## config.mk

```make
export PLATFORM = asap7
export DESIGN_NAME = bw_row_sequencer_flat
export DESIGN_NICKNAME = d
export VERILOG_FILES = /design/src/rtl/bw_row_sequencer_if.sv /design/src/rtl/bw_row_sequencer.sv /design/src/flat_wrapper.sv
export SDC_FILE = /design/constraint.sdc
export NUM_CORES = 1
export LEC_CHECK = 0
export BUFFER_PORTS_ARGS = -buffer_cell BUFx2_ASAP7_75t_R
export CORE_ASPECT_RATIO = 0.6
export CORE_MARGIN = 0.75
export CORE_UTILIZATION = 46
export CORNER = TC
export DETAILED_ROUTE_END_ITERATION = 10
export PLACE_DENSITY = 0.77
export SYNTH_ARGS = -nofsm -noshare
export SYNTH_HDL_FRONTEND = slang
export SYNTH_SLANG_ARGS = --single-unit
```

## constraint.sdc

```tcl
# times in ps, capacitances in fF
create_clock -name i_clk -period 490 [get_ports i_clk]
set_input_delay 0 -clock i_clk [delete_from_list [all_inputs] [get_ports i_clk]]
set_output_delay 0 -clock i_clk [all_outputs]
set_load 2 [all_outputs]
```

## src/rtl/bw_row_sequencer_if.sv

```systemverilog
// Operand/product handshake bundle for the row-serial Baugh-Wooley multiplier.
// The producer of operands and consumer of the product sit on the master side.
interface bw_row_sequencer_if #(parameter int N = 8);
  logic [N-1:0]   a;
  logic [N-1:0]   b;
  logic           in_valid;
  logic           in_ready;
  logic [2*N-1:0] p;
  logic           out_valid;
  logic           out_ready;

  modport master (
    output a, b, in_valid, out_ready,
    input  in_ready, p, out_valid
  );

  modport slave (
    input  a, b, in_valid, out_ready,
    output in_ready, p, out_valid
  );
endinterface

```

## src/rtl/bw_row_sequencer.sv

```systemverilog
// Sequential signed NxN Baugh-Wooley multiplier: one partial-product row per clock
// into a 2N-bit accumulator, result presented on a valid/ready output.
//
// state  | meaning
// S_IDLE | waiting for operands, in_ready high
// S_ROW  | adding row r_row of the Baugh-Wooley array into r_acc
// S_DONE | product held on p, out_valid high until out_ready
module bw_row_sequencer #(
  parameter int N = 8
) (
  input logic               i_clk,
  input logic               i_rst,
  bw_row_sequencer_if.slave io_bus
);

  localparam int RW = $clog2(N);
  localparam logic [RW-1:0]  C_LAST     = RW'(N - 1);
  localparam logic [2*N-1:0] C_ONE      = {{(2*N-1){1'b0}}, 1'b1};
  // Baugh-Wooley correction: +2^N and +2^(2N-1) fold the sign terms into NANDs.
  localparam logic [2*N-1:0] C_ACC_INIT = (C_ONE << N) | (C_ONE << (2*N-1));

  typedef enum logic [1:0] {
    S_IDLE = 2'd0,
    S_ROW  = 2'd1,
    S_DONE = 2'd2
  } state_t;

  state_t         r_state;
  state_t         w_state_nxt;
  logic [RW-1:0]  r_row;
  logic [2*N-1:0] r_acc;
  logic [N-1:0]   r_ar;
  logic [N-1:0]   r_br;
  logic [2*N-1:0] r_p;

  logic           w_accept;
  logic           w_last_row;
  logic [N-1:0]   w_row_bits;
  logic [2*N-1:0] w_row_ext;
  logic [2*N-1:0] w_acc_sum;

  assign w_last_row = (r_row == C_LAST);

  // Row cells match the Brown_Box array: NAND where exactly one sign bit is involved.
  always_comb begin
    w_row_bits = '0;
    for (int j = 0; j < N; j++) begin
      if (w_last_row) begin
        if (j == N - 1) w_row_bits[j] = r_ar[j] & r_br[N-1];
        else            w_row_bits[j] = ~(r_ar[j] & r_br[N-1]);
      end else begin
        if (j == N - 1) w_row_bits[j] = ~(r_ar[j] & r_br[r_row]);
        else            w_row_bits[j] = r_ar[j] & r_br[r_row];
      end
    end
  end

  assign w_row_ext = {{N{1'b0}}, w_row_bits};
  assign w_acc_sum = r_acc + (w_row_ext << r_row);

  always_ff @(posedge i_clk or posedge i_rst) begin
    if (i_rst) r_state <= S_IDLE;
    else       r_state <= w_state_nxt;
  end

  always_comb begin
    w_state_nxt = r_state;
    w_accept    = 1'b0;
    case (r_state)
      S_IDLE: begin
        if (io_bus.in_valid) begin
          w_accept    = 1'b1;
          w_state_nxt = S_ROW;
        end
      end
      S_ROW: begin
        if (w_last_row) w_state_nxt = S_DONE;
      end
      S_DONE: begin
        if (io_bus.out_ready) w_state_nxt = S_IDLE;
      end
      default: w_state_nxt = S_IDLE;
    endcase
  end

  always_ff @(posedge i_clk or posedge i_rst) begin
    if (i_rst) begin
      r_row <= '0;
      r_acc <= '0;
      r_ar  <= '0;
      r_br  <= '0;
      r_p   <= '0;
    end else if (w_accept) begin
      r_ar  <= io_bus.a;
      r_br  <= io_bus.b;
      r_acc <= C_ACC_INIT;
      r_row <= '0;
    end else if (r_state == S_ROW) begin
      r_acc <= w_acc_sum;
      r_row <= r_row + 1'b1;
      if (w_last_row) r_p <= w_acc_sum;
    end
  end

  assign io_bus.in_ready  = (r_state == S_IDLE);
  assign io_bus.out_valid = (r_state == S_DONE);
  assign io_bus.p         = r_p;

endmodule
```

## src/flat_wrapper.sv

```systemverilog
// flat-port wrapper written by rule: the top's interface ports become plain ports
module bw_row_sequencer_flat 
#(
  parameter int N = 8
)
  (i_clk, i_rst, io_bus_a, io_bus_b, io_bus_in_valid, io_bus_out_ready, io_bus_in_ready, io_bus_p, io_bus_out_valid);
  bw_row_sequencer_if #(.N(N)) io_bus_i ();
  input logic i_clk;
  input logic i_rst;
  input wire logic [$bits(io_bus_i.a)-1:0] io_bus_a;
  input wire logic [$bits(io_bus_i.b)-1:0] io_bus_b;
  input wire logic [$bits(io_bus_i.in_valid)-1:0] io_bus_in_valid;
  input wire logic [$bits(io_bus_i.out_ready)-1:0] io_bus_out_ready;
  output wire logic [$bits(io_bus_i.in_ready)-1:0] io_bus_in_ready;
  output wire logic [$bits(io_bus_i.p)-1:0] io_bus_p;
  output wire logic [$bits(io_bus_i.out_valid)-1:0] io_bus_out_valid;
  assign io_bus_i.a = io_bus_a;
  assign io_bus_i.b = io_bus_b;
  assign io_bus_i.in_valid = io_bus_in_valid;
  assign io_bus_i.out_ready = io_bus_out_ready;
  assign io_bus_in_ready = io_bus_i.in_ready;
  assign io_bus_p = io_bus_i.p;
  assign io_bus_out_valid = io_bus_i.out_valid;
  bw_row_sequencer #(.N(N)) u_core (.i_clk(i_clk), .i_rst(i_rst), .io_bus(io_bus_i));
endmodule
```

==> impl_metrics.env, run 1 <==
export IMPL_top_layer_used="M5"
export IMPL_yosys_warnings=1
export IMPL_status="complete, but fails checks"
export IMPL_max_slew_margin_rel_pct=23.3
export IMPL_avgSynthCellArea_um2=0.132
export IMPL_cts_made_buffers=5
export IMPL_cp_cell_sequence="BUFx3 > INVx4 > AND2x2 > AOI21x1 > AO221x1 > AO221x2 > AO32x2 > BUFx3 > BUFx3 > AO211x2 > OAI21x1 > AO21x1 > AO221x1 > XNOR2x2 > OAI21x1"
export IMPL_period_share_pct=102
export IMPL_rsz0062_at_grt="true"
export IMPL_fp_dieArea_um2=176
export IMPL_synth_area_um2=63.3
export IMPL_wl_m4_um=200
export IMPL_timing_final_ws_setup_ps=-10.6
export IMPL_layout_drive_gt1_share_pct=49.7
export IMPL_dr_pass1_iters=4
export IMPL_async_flop_share_pct=100
export IMPL_fin_util_pct=60.2
export IMPL_die_x_um=16.6
export IMPL_dp_hpwl_um=1070
export IMPL_finalMaxSlewViolations=0
export IMPL_crit_family="compound AO/OA/AOI/OAI gates"
export IMPL_grt_pass1_wl_um=2350
export IMPL_crit_cells=15
export IMPL_finalSetupViolCount=13
export IMPL_nNetsFinal=712
export IMPL_h_tree_depth=2
export IMPL_antenna_cells=0
export IMPL_detail_route_antenna_nets=0
export IMPL_area_delta_synth_final_pct=28.2
export IMPL_worstMarginPinSlew_ps=245
export IMPL_critPathArrivalTime_ps=539
export IMPL_die_height_um=10.6
export IMPL_whs_path_depth=6
export IMPL_grt_ovfl_total=0
export IMPL_grt_pass1_vias=4915
export IMPL_wirelength_um=1470
export IMPL_netlist_instances=478
export IMPL_path_class="reg -> reg"
export IMPL_clock_skew_ps=5.37
export IMPL_worstPathRequired_ps=529
export IMPL_crit_fanout=12
export IMPL_clock_sinks=53
export IMPL_path_clk_slew_ps=31
export IMPL_cap_violations=0
export IMPL_clk_path_buf_depth=2
export IMPL_critPathSlowestCell="DFFASRHQNx1"
export IMPL_hold_violations=0
export IMPL_yosysSeqAreaShare_pct=31.7
export IMPL_track_usage_pct=10.3
export IMPL_r2r_cells=15
export IMPL_drt_iter0_drc=95
export IMPL_num_fill_cells=665
export IMPL_portBuffers=37
export IMPL_worstSetupEndpointType="flip-flop"
export IMPL_layout_commonest_cell="BUFx2"
export IMPL_grt_max_degree=54
export IMPL_synth_ff_type="DFFASRHQNx1"
export IMPL_gp_congestion=0.636
export IMPL_clock_fmax_mhz=2000
export IMPL_synth_seq_cells=53
export IMPL_via_count=5507
export IMPL_ioPinCount=38
export IMPL_startpoint_type="flip-flop"
export IMPL_clock_latency_ps=61
export IMPL_mostFrequentLayoutCells="BUFx2, BUFx3, DFFASRHQNx1, TIEHIx1"
export IMPL_max_stage_delay_ps=75
export IMPL_path_common_cell="BUFx3"
export IMPL_drc=0
export IMPL_tns_ps=-64.8
export IMPL_viasPerCell=7.27
export IMPL_post_drt_wl_per_cell_um=1.94
export IMPL_dr_wl_m3_um=673
export IMPL_cp_num_buf_inv=4
export IMPL_synth_cell_type_count=42
export IMPL_layout_min_cycle_time_ps=501
export IMPL_drt_m2_wl_um=566
export IMPL_start_util_pct=47.0
export IMPL_failed_checks="setup timing"
export IMPL_cts_tree="built"
export IMPL_hp_class="in -> reg"
export IMPL_rows=33
export IMPL_clock_root_buffer="BUFx4"
export IMPL_core_area_um2=135
[synth_stat cells, types with 5 or more instances]
cell | count | share of area, %
OR3x1 | 22 | 3.0
AO32x1 | 8 | 1.5
OA21x2 | 41 | 6.6
OA211x2 | 7 | 1.3
NOR2x1 | 19 | 2.6
NAND2x1 | 35 | 4.8
AOI211x1 | 5 | 1.4
AO21x1 | 33 | 4.6
AND2x2 | 43 | 5.9
AOI21x1 | 13 | 2.4
BUFx2 | 19 | 2.2
AND3x1 | 14 | 1.9
INVx1 | 42 | 2.9
MAJx2 | 7 | 1.5
XNOR2x2 | 17 | 4.3
OR2x2 | 16 | 2.2
DFFASRHQNx1 | 53 | 32
AO221x1 | 13 | 3.0
OAI21x1 | 23 | 4.2
[worst reg2reg max path: cells and delay by family, from the launching register on]
kind	cells	stage delay (ps)
AO/OA/AOI/OAI	9	246
buffers and inverters	4	93
flip-flops	1	75
XOR/XNOR	1	40
AND/OR/NAND/NOR	1	26
[final timing paths]
kind	startpoint	end	slack, ps
max	u_core.r_row[1]$_DFFE_PP0P_	u_core.r_acc[13]$_DFFE_PP0P_	-11
min in group asynchronous	i_rst	u_core.r_br[0]$_DFFE_PP0P_	6
min reg2reg	u_core.r_acc[2]$_DFFE_PP0P_	u_core.r_acc[2]$_DFFE_PP0P_	67
max reg2reg	u_core.r_row[1]$_DFFE_PP0P_	u_core.r_acc[13]$_DFFE_PP0P_	-11
min	io_bus_out_ready	u_core.r_state[1]$_DFFE_PP0P_	6
max in group asynchronous	i_rst	u_core.r_acc[9]$_DFFE_PP0P_	427
[routing by layer]
layer  up-vias  GRT usage, %
M7           -             0
M6           0             0
M5           0          1.66
M4          37          3.13
M3         433          19.6
M2        2998          25.6
M1        2039             -
[cells by family after synthesis]
group / count (synthesis) / share of synthesized area (%)
xor gates and xnor gates: 24 / 6.15
adders and majority gates: 7 / 1.45
and+or+nand+nor: 159 / 22.6
other: 1 / 0.0691
AOI/OAI and AO/OA: 165 / 31.1
DFF: 53 / 31.7
buffers and inverters: 69 / 6.84
[state kept, by name (all words and copies together) (netlist names)]
name / flops
u_core.io_bus.p: 16
u_core.r_acc: 16
u_core.r_ar: 8
u_core.r_br: 8
u_core.r_row: 3
u_core.r_state: 2
[layout make-up]
type	count	area (µm²)	area share (%)
multi-input combinational	357	39.4	48.5
sequential	53	20.1	24.8
timing repair buffer	179	14.7	18.2
tie	53	2.32	2.86
inverter	43	1.95	2.41
tap	66	1.92	2.37
clock buffer	6	0.685	0.844
clock inverter	1	0.0875	0.108
[metrics by stage]
| stage | cells | hold WS (ps) | area, µm² | worst slack (ps) |
|---|---|---|---|---|
| final | 758 | 6.09 | 81.2 | -10.6 |
| after global routing | 758 | 5.13 | 81.2 | -23.2 |
| after CTS | 751 | 5.58 | 80.3 | -6.13 |
| after detailed placement | 676 | 27.3 | 74.0 | -14.8 |
| after global placement | 676 | 27.2 | 74.0 | -6.11 |
| after floorplan | 530 | 10.7 | 65.6 | 0.981 |
[repair_timing]
item	CTS	global route
gates cloned	2	0
pin swaps	19	26
setup buffers	14	7
hold endpoints to repair	49	0
hold buffers	52	0
gates resized for setup	9	5
setup endpoints to repair	13	17
Power of run 1 is left out: the tool's default activity adds up to more than one toggle a clock period on the data nets, which glitch-free logic cannot reach.
==> run 2, diff against run 1 <==
- CTS_BUF_LIST: unset -> BUFx8_ASAP7_75t_R
- clock period: 490 -> 433 ps (I/O delays scaled with it)
==> run 2 against run 1 <==
  * Largest cell class unchanged
  * Critical endpoint is now u_core.io_bus.p[14]$_DFFE_PP0P_
  * Sequential share of layout area decreased by 0.26 points
  * Final area increased by 1.1%
  * Non-clock buffer count grew 1
  * Via count down 2.3%
  * Clock skew shrank 2.3 ps
  * Global-route usage up 0.14 points
  * Wire length grew 1.4%
  * Register-to-register slack worse by 58 ps
  * Clock-buffer cell count shrank 1
  * Hold slack worse by 9.3 ps
  * Core utilization rose by 0.64 points
  * The flow finishes with violations (hold timing, setup timing)
  * Setup slack got worse by 58 ps
==> impl_metrics.env, run 2 (synthesized netlist as in run 1, its figures left out) <==
export IMPL_status="complete, but fails checks"
export IMPL_failed_checks="hold timing, setup timing"
export IMPL_path_clk_slew_ps=21
export IMPL_max_stage_delay_ps=68
export IMPL_timing_final_ws_setup_ps=-68.7
export IMPL_dp_cells=698
export IMPL_rsz0062_at_grt="true"
export IMPL_antenna_cells=0
export IMPL_gp_congestion=0.596
export IMPL_worstMarginPinSlew_ps=250
export IMPL_clock_fmax_mhz=1990
export IMPL_ioPinCount=38
export IMPL_clk_path_buf_depth=2
export IMPL_fp_dieArea_um2=176
export IMPL_clock_latency_ps=51
export IMPL_grt_pass1_wl_um=2380
export IMPL_clock_skew_ps=3.12
export IMPL_via_count=5380
export IMPL_max_slew_margin_rel_pct=21.7
export IMPL_grt_ovfl_total=0
export IMPL_worstSetupEndpointType="flip-flop"
export IMPL_post_drt_wl_per_cell_um=1.96
export IMPL_crit_family="compound AO/OA/AOI/OAI gates"
export IMPL_crit_fanout=6
export IMPL_grt_pass1_vias=5076
export IMPL_cap_violations=0
export IMPL_rows=33
export IMPL_mostFrequentLayoutCells="BUFx3, BUFx2, DFFASRHQNx1, TIEHIx1, INVx1"
export IMPL_r2r_cells=14
export IMPL_core_area_um2=135
export IMPL_track_usage_pct=10.4
export IMPL_area_delta_synth_final_pct=29.5
export IMPL_hold_violations=2
export IMPL_layout_commonest_cell="BUFx3"
export IMPL_wirelength_um=1490
export IMPL_detail_route_antenna_nets=0
export IMPL_fin_cells=759
export IMPL_hold_ws_ps=-3.25
export IMPL_dr_pass1_iters=4
export IMPL_cts_made_buffers=5
export IMPL_finalMaxSlewViolations=0
export IMPL_critPathArrivalTime_ps=536
export IMPL_finalSetupViolCount=25
export IMPL_die_x_um=16.6
export IMPL_cts_tree="built"
export IMPL_start_util_pct=47.0
export IMPL_h_tree_depth=2
export IMPL_nNetsFinal=712
export IMPL_portBuffers=37
export IMPL_drt_iter0_drc=117
export IMPL_crit_cells=14
export IMPL_startpoint_type="flip-flop"
export IMPL_clock_sinks=53
export IMPL_period_share_pct=116
export IMPL_viasPerCell=7.09
export IMPL_drc=0
export IMPL_worstPathRequired_ps=467
export IMPL_grt_max_degree=54
export IMPL_clock_root_buffer="BUFx8"
export IMPL_dp_hpwl_um=1100
export IMPL_die_height_um=10.6
export IMPL_cp_num_buf_inv=2
export IMPL_hp_class="in -> async"
export IMPL_layout_min_cycle_time_ps=502
export IMPL_layout_drive_gt1_share_pct=49.6
export IMPL_cp_cell_sequence="BUFx3 > AND2x4 > OA211x2 > AOI21x1 > AO221x2 > AO32x1 > AO32x2 > BUFx3 > OA31x2 > OA31x2 > AOI211x1 > NOR2x1 > XNOR2x1 > AO21x1"
export IMPL_path_class="reg -> reg"
export IMPL_critPathSlowestCell="DFFASRHQNx1"
run 2: worst paths after layout:
check | start | to | slack, ps
worst max-delay path | u_core.r_row[2]$_DFFE_PP0P_ | u_core.io_bus.p[14]$_DFFE_PP0P_ | -69
worst min-delay path | i_rst | u_core.r_br[0]$_DFFE_PP0P_ | -3
worst max register to register | u_core.r_row[2]$_DFFE_PP0P_ | u_core.io_bus.p[14]$_DFFE_PP0P_ | -69
worst min register to register | u_core.r_acc[2]$_DFFE_PP0P_ | u_core.r_acc[2]$_DFFE_PP0P_ | 69
max in group asynchronous | i_rst | u_core.r_acc[13]$_DFFE_PP0P_ | 375
min in group i_clk | io_bus_a[0] | u_core.r_ar[0]$_DFFE_PP0P_ | 4
run 2: timing repair:
action | 4_1_cts | 5_1_grt
endpoints found under the setup margin | 25 | 25
gates cloned | 2 | 0
gates resized for setup | 11 | 11
pin swaps | 23 | 26
endpoints found under the hold margin | 17 | 0
hold buffers | 34 | 0
setup buffers | 12 | 7
run 2: final cells by class:
type | instances | area [µm²]
clock buffer | 5 | 0.875
clock inverter | 3 | 0.175
fill | 694 | 52.7
inverter | 43 | 1.97
multi-input combinational | 356 | 39.3
sequential | 53 | 20.1
tap | 66 | 1.92
tie | 53 | 2.32
timing repair buffer | 180 | 15.3
run 2: per-layer routing:
metal  vias to the layer above  GRT usage (%)  wire length, µm
M6                           0              0                0
M5                           0           1.30               22
M7                           -              0                0
M2                        2965           25.3              570
M1                        2038              -                -
M4                          27           3.31              187
M3                         350           20.6              711
run 2: per-stage QoR:
stage          hold slack [ps]  setup TNS, ps  setup slack (ps)  cell area, µm²  util [%]
2_1_floorplan             10.7           -603             -55.1            65.6         -
3_3_place_gp              27.2          -1159             -72.5            76.0      56.4
3_5_place_dp              27.3          -1329             -83.9            76.0      56.4
4_1_cts                   2.20           -963             -59.6            81.1      60.2
5_1_grt                   1.61          -1361             -75.2            82.0      60.9
6_report                 -3.25          -1183             -68.7            82.0      60.9
Power of run 2 is left out for the same reason.
==> run 3, diff against run 2 <==
- CORE_UTILIZATION: 46 -> 39
- PLACE_DENSITY: 0.77 -> 0.69
- SLEW_MARGIN: unset -> 20
==> run 3 against run 2 <==
  * The flow finishes with violations (setup timing)
  * Cell count is 2.1% higher
  * Critical path depth stayed put
  * Clock skew is 1.0 ps higher
  * Register-to-register slack better by 9 ps
  * Global-route usage is 1.3 points lower
  * Final area is 1.4% higher
  * Non-clock buffer count is 9 higher
  * Sequential share of layout area is 0.34 points lower
  * Die area is 16% higher
  * Via count is 1.1% higher
  * Wire length is 0.60% higher
  * Hold slack better by 5.4 ps
==> impl_metrics.env, run 3 (synthesized netlist as in run 1, its figures left out) <==
export IMPL_tns_ps=-980
export IMPL_status="complete, but fails checks"
export IMPL_r2r_cells=14
export IMPL_post_drt_wl_per_cell_um=1.94
export IMPL_rr_endpoint="u_core.r_acc[10]$_DFFE_PP0P_"
export IMPL_rsz0062_at_grt="true"
export IMPL_timing_final_ws_setup_ps=-60.0
export IMPL_max_slew_margin_rel_pct=38.0
export IMPL_core_area_um2=160
export IMPL_track_usage_pct=9.13
export IMPL_dp_hpwl_um=1130
export IMPL_clock_latency_ps=52
export IMPL_period_share_pct=114
export IMPL_dr_wl_m3_um=682
export IMPL_h_tree_depth=2
export IMPL_cp_cell_sequence="BUFx3 > AND2x4 > OA211x2 > AO21x1 > OA21x2 > AO221x2 > AO32x2 > BUFx3 > OA31x2 > OA31x2 > NAND2x2 > AO21x1 > XNOR2x2 > OAI21x1"
export IMPL_path_clk_slew_ps=22
export IMPL_failed_checks="setup timing"
export IMPL_max_stage_delay_ps=64
export IMPL_clock_sinks=53
export IMPL_clock_root_buffer="BUFx8"
export IMPL_cts_tree="built"
export IMPL_finalMaxSlewViolations=0
export IMPL_mostFrequentLayoutCells="BUFx3, BUFx2, DFFASRHQNx1, TIEHIx1, OA21x2"
export IMPL_cap_violations=0
export IMPL_drt_m2_wl_um=642
export IMPL_layout_drive_gt1_share_pct=50.4
export IMPL_critPathArrivalTime_ps=521
export IMPL_worstSetupEndpointType="flip-flop"
export IMPL_hp_class="in -> reg"
export IMPL_clock_skew_ps=4.13
export IMPL_path_class="reg -> reg"
export IMPL_layout_commonest_cell="BUFx3"
export IMPL_detail_route_antenna_nets=0
export IMPL_seqCellArea_um2=20.1
export IMPL_dr_pass1_iters=3
export IMPL_clock_fmax_mhz=2030
export IMPL_setup_worst_path_start="u_core.r_row[1]$_DFFE_PP0P_"
export IMPL_viasPerCell=7.02
export IMPL_reg2reg_slack_ps=-60
export IMPL_multi_input_area_um2=39.5
export IMPL_area_delta_synth_final_pct=31.4
export IMPL_fp_dieArea_um2=204
export IMPL_r2r_start="u_core.r_row[1]$_DFFE_PP0P_"
export IMPL_gp_congestion=0.608
export IMPL_drt_iter0_drc=126
export IMPL_hold_ws_ps=2.18
export IMPL_grt_pass1_wl_um=2390
export IMPL_dp_slack_ps=-77.1
export IMPL_worstPathRequired_ps=461
export IMPL_hold_violations=0
export IMPL_num_fill_cells=810
export IMPL_endpoint="u_core.r_acc[10]$_DFFE_PP0P_"
export IMPL_worstMarginPinSlew_ps=198
export IMPL_clk_path_buf_depth=2
export IMPL_grt_ovfl_total=0
export IMPL_start_util_pct=39.7
export IMPL_ioPinCount=38
export IMPL_drc=0
export IMPL_cts_made_buffers=5
export IMPL_nNetsFinal=722
export IMPL_wl_m4_um=153
export IMPL_final_cell_area_um2=83.2
export IMPL_via_count=5439
export IMPL_holdCritStartpoint="io_bus_b[1]"
export IMPL_wirelength_um=1500
export IMPL_die_height_um=11.4
export IMPL_layout_min_cycle_time_ps=493
export IMPL_die_x_um=17.9
export IMPL_postPlaceCellArea_um2=76.8
export IMPL_portBuffers=37
export IMPL_grt_pass1_vias=4968
export IMPL_rows=36
export IMPL_crit_fanout=5
export IMPL_grt_max_degree=39
export IMPL_critPathSlowestCell="DFFASRHQNx1"
export IMPL_antenna_cells=0
export IMPL_startpoint_type="flip-flop"
export IMPL_finalSetupViolCount=22
run 3: cell count changes in the layout (fill, tap and decap cells not counted), moves of 2 or more:
| cell | delta |
|---|---|
| BUFx3 | +9 |
| AO21x1 | +2 |
| AO21x2 | -2 |
| BUFx4f | +2 |
| BUFx6f | -2 |
| BUFx8 | +2 |
| INVx1 | -2 |
run 3: how the worst min path moves through the flow:
stage / end / slack (ps) / cells after the start
floorplan: u_core.r_ar[1]$_DFFE_PP0P_ / 11 / 1
global placement: u_core.r_ar[0]$_DFFE_PP0P_ / 27 / 2
detailed placement: u_core.r_br[5]$_DFFE_PP0P_ / 27 / 2
CTS: u_core.r_br[5]$_DFFE_PP0P_ / 3 / 4
global route: u_core.r_br[4]$_DFFE_PP0P_ / 2 / 4
finish: u_core.r_br[1]$_DFFE_PP0P_ / 2 / 4
run 3: layout make-up:
| type | count | share of cell area, % |
|---|---|---|
| inverters | 43 | 2.38 |
| clock inverters | 1 | 0.140 |
| clock buffers | 7 | 1.47 |
| repair buffers | 189 | 19.1 |
| tie cells | 53 | 2.79 |
| well taps | 72 | 2.52 |
| flip-flops and latches | 53 | 24.2 |
| multi-input cells | 357 | 47.4 |
run 3: timing repair:
action | in CTS | in global routing
hold buffers | 35 | 0
pin swaps | 24 | 20
cloned | 2 | 1
setup endpoints to repair | 23 | 25
setup buffers | 16 | 4
resized for setup | 9 | 4
endpoints found under the hold margin | 54 | 0
run 3: worst max-delay path: cells and delay by family, from the launching register on:
kind / cells / cell delay (ps)
xor+xnor: 1 / 38
buf+inv: 2 / 47
simple gates: 2 / 40
flops: 1 / 64
compound gates: 9 / 277
run 3: routing by layer:
layer / vias up / global-route usage [%] / part of all wire, %
M3: 302 / 17.4 / 45
M1: 2060 / - / -
M5: 0 / 1.11 / 1.4
M4: 33 / 2.38 / 10
M7: - / 0 / 0
M2: 3044 / 23.4 / 43
M6: 0 / 0 / 0
run 3: stage by stage:
step,util (%),instances
6_report,52.1,775
5_1_grt,52.1,775
4_1_cts,51.8,770
3_5_place_dp,48.1,710
3_3_place_gp,48.1,710
2_1_floorplan,-,530
Power of run 3 is left out for the same reason.
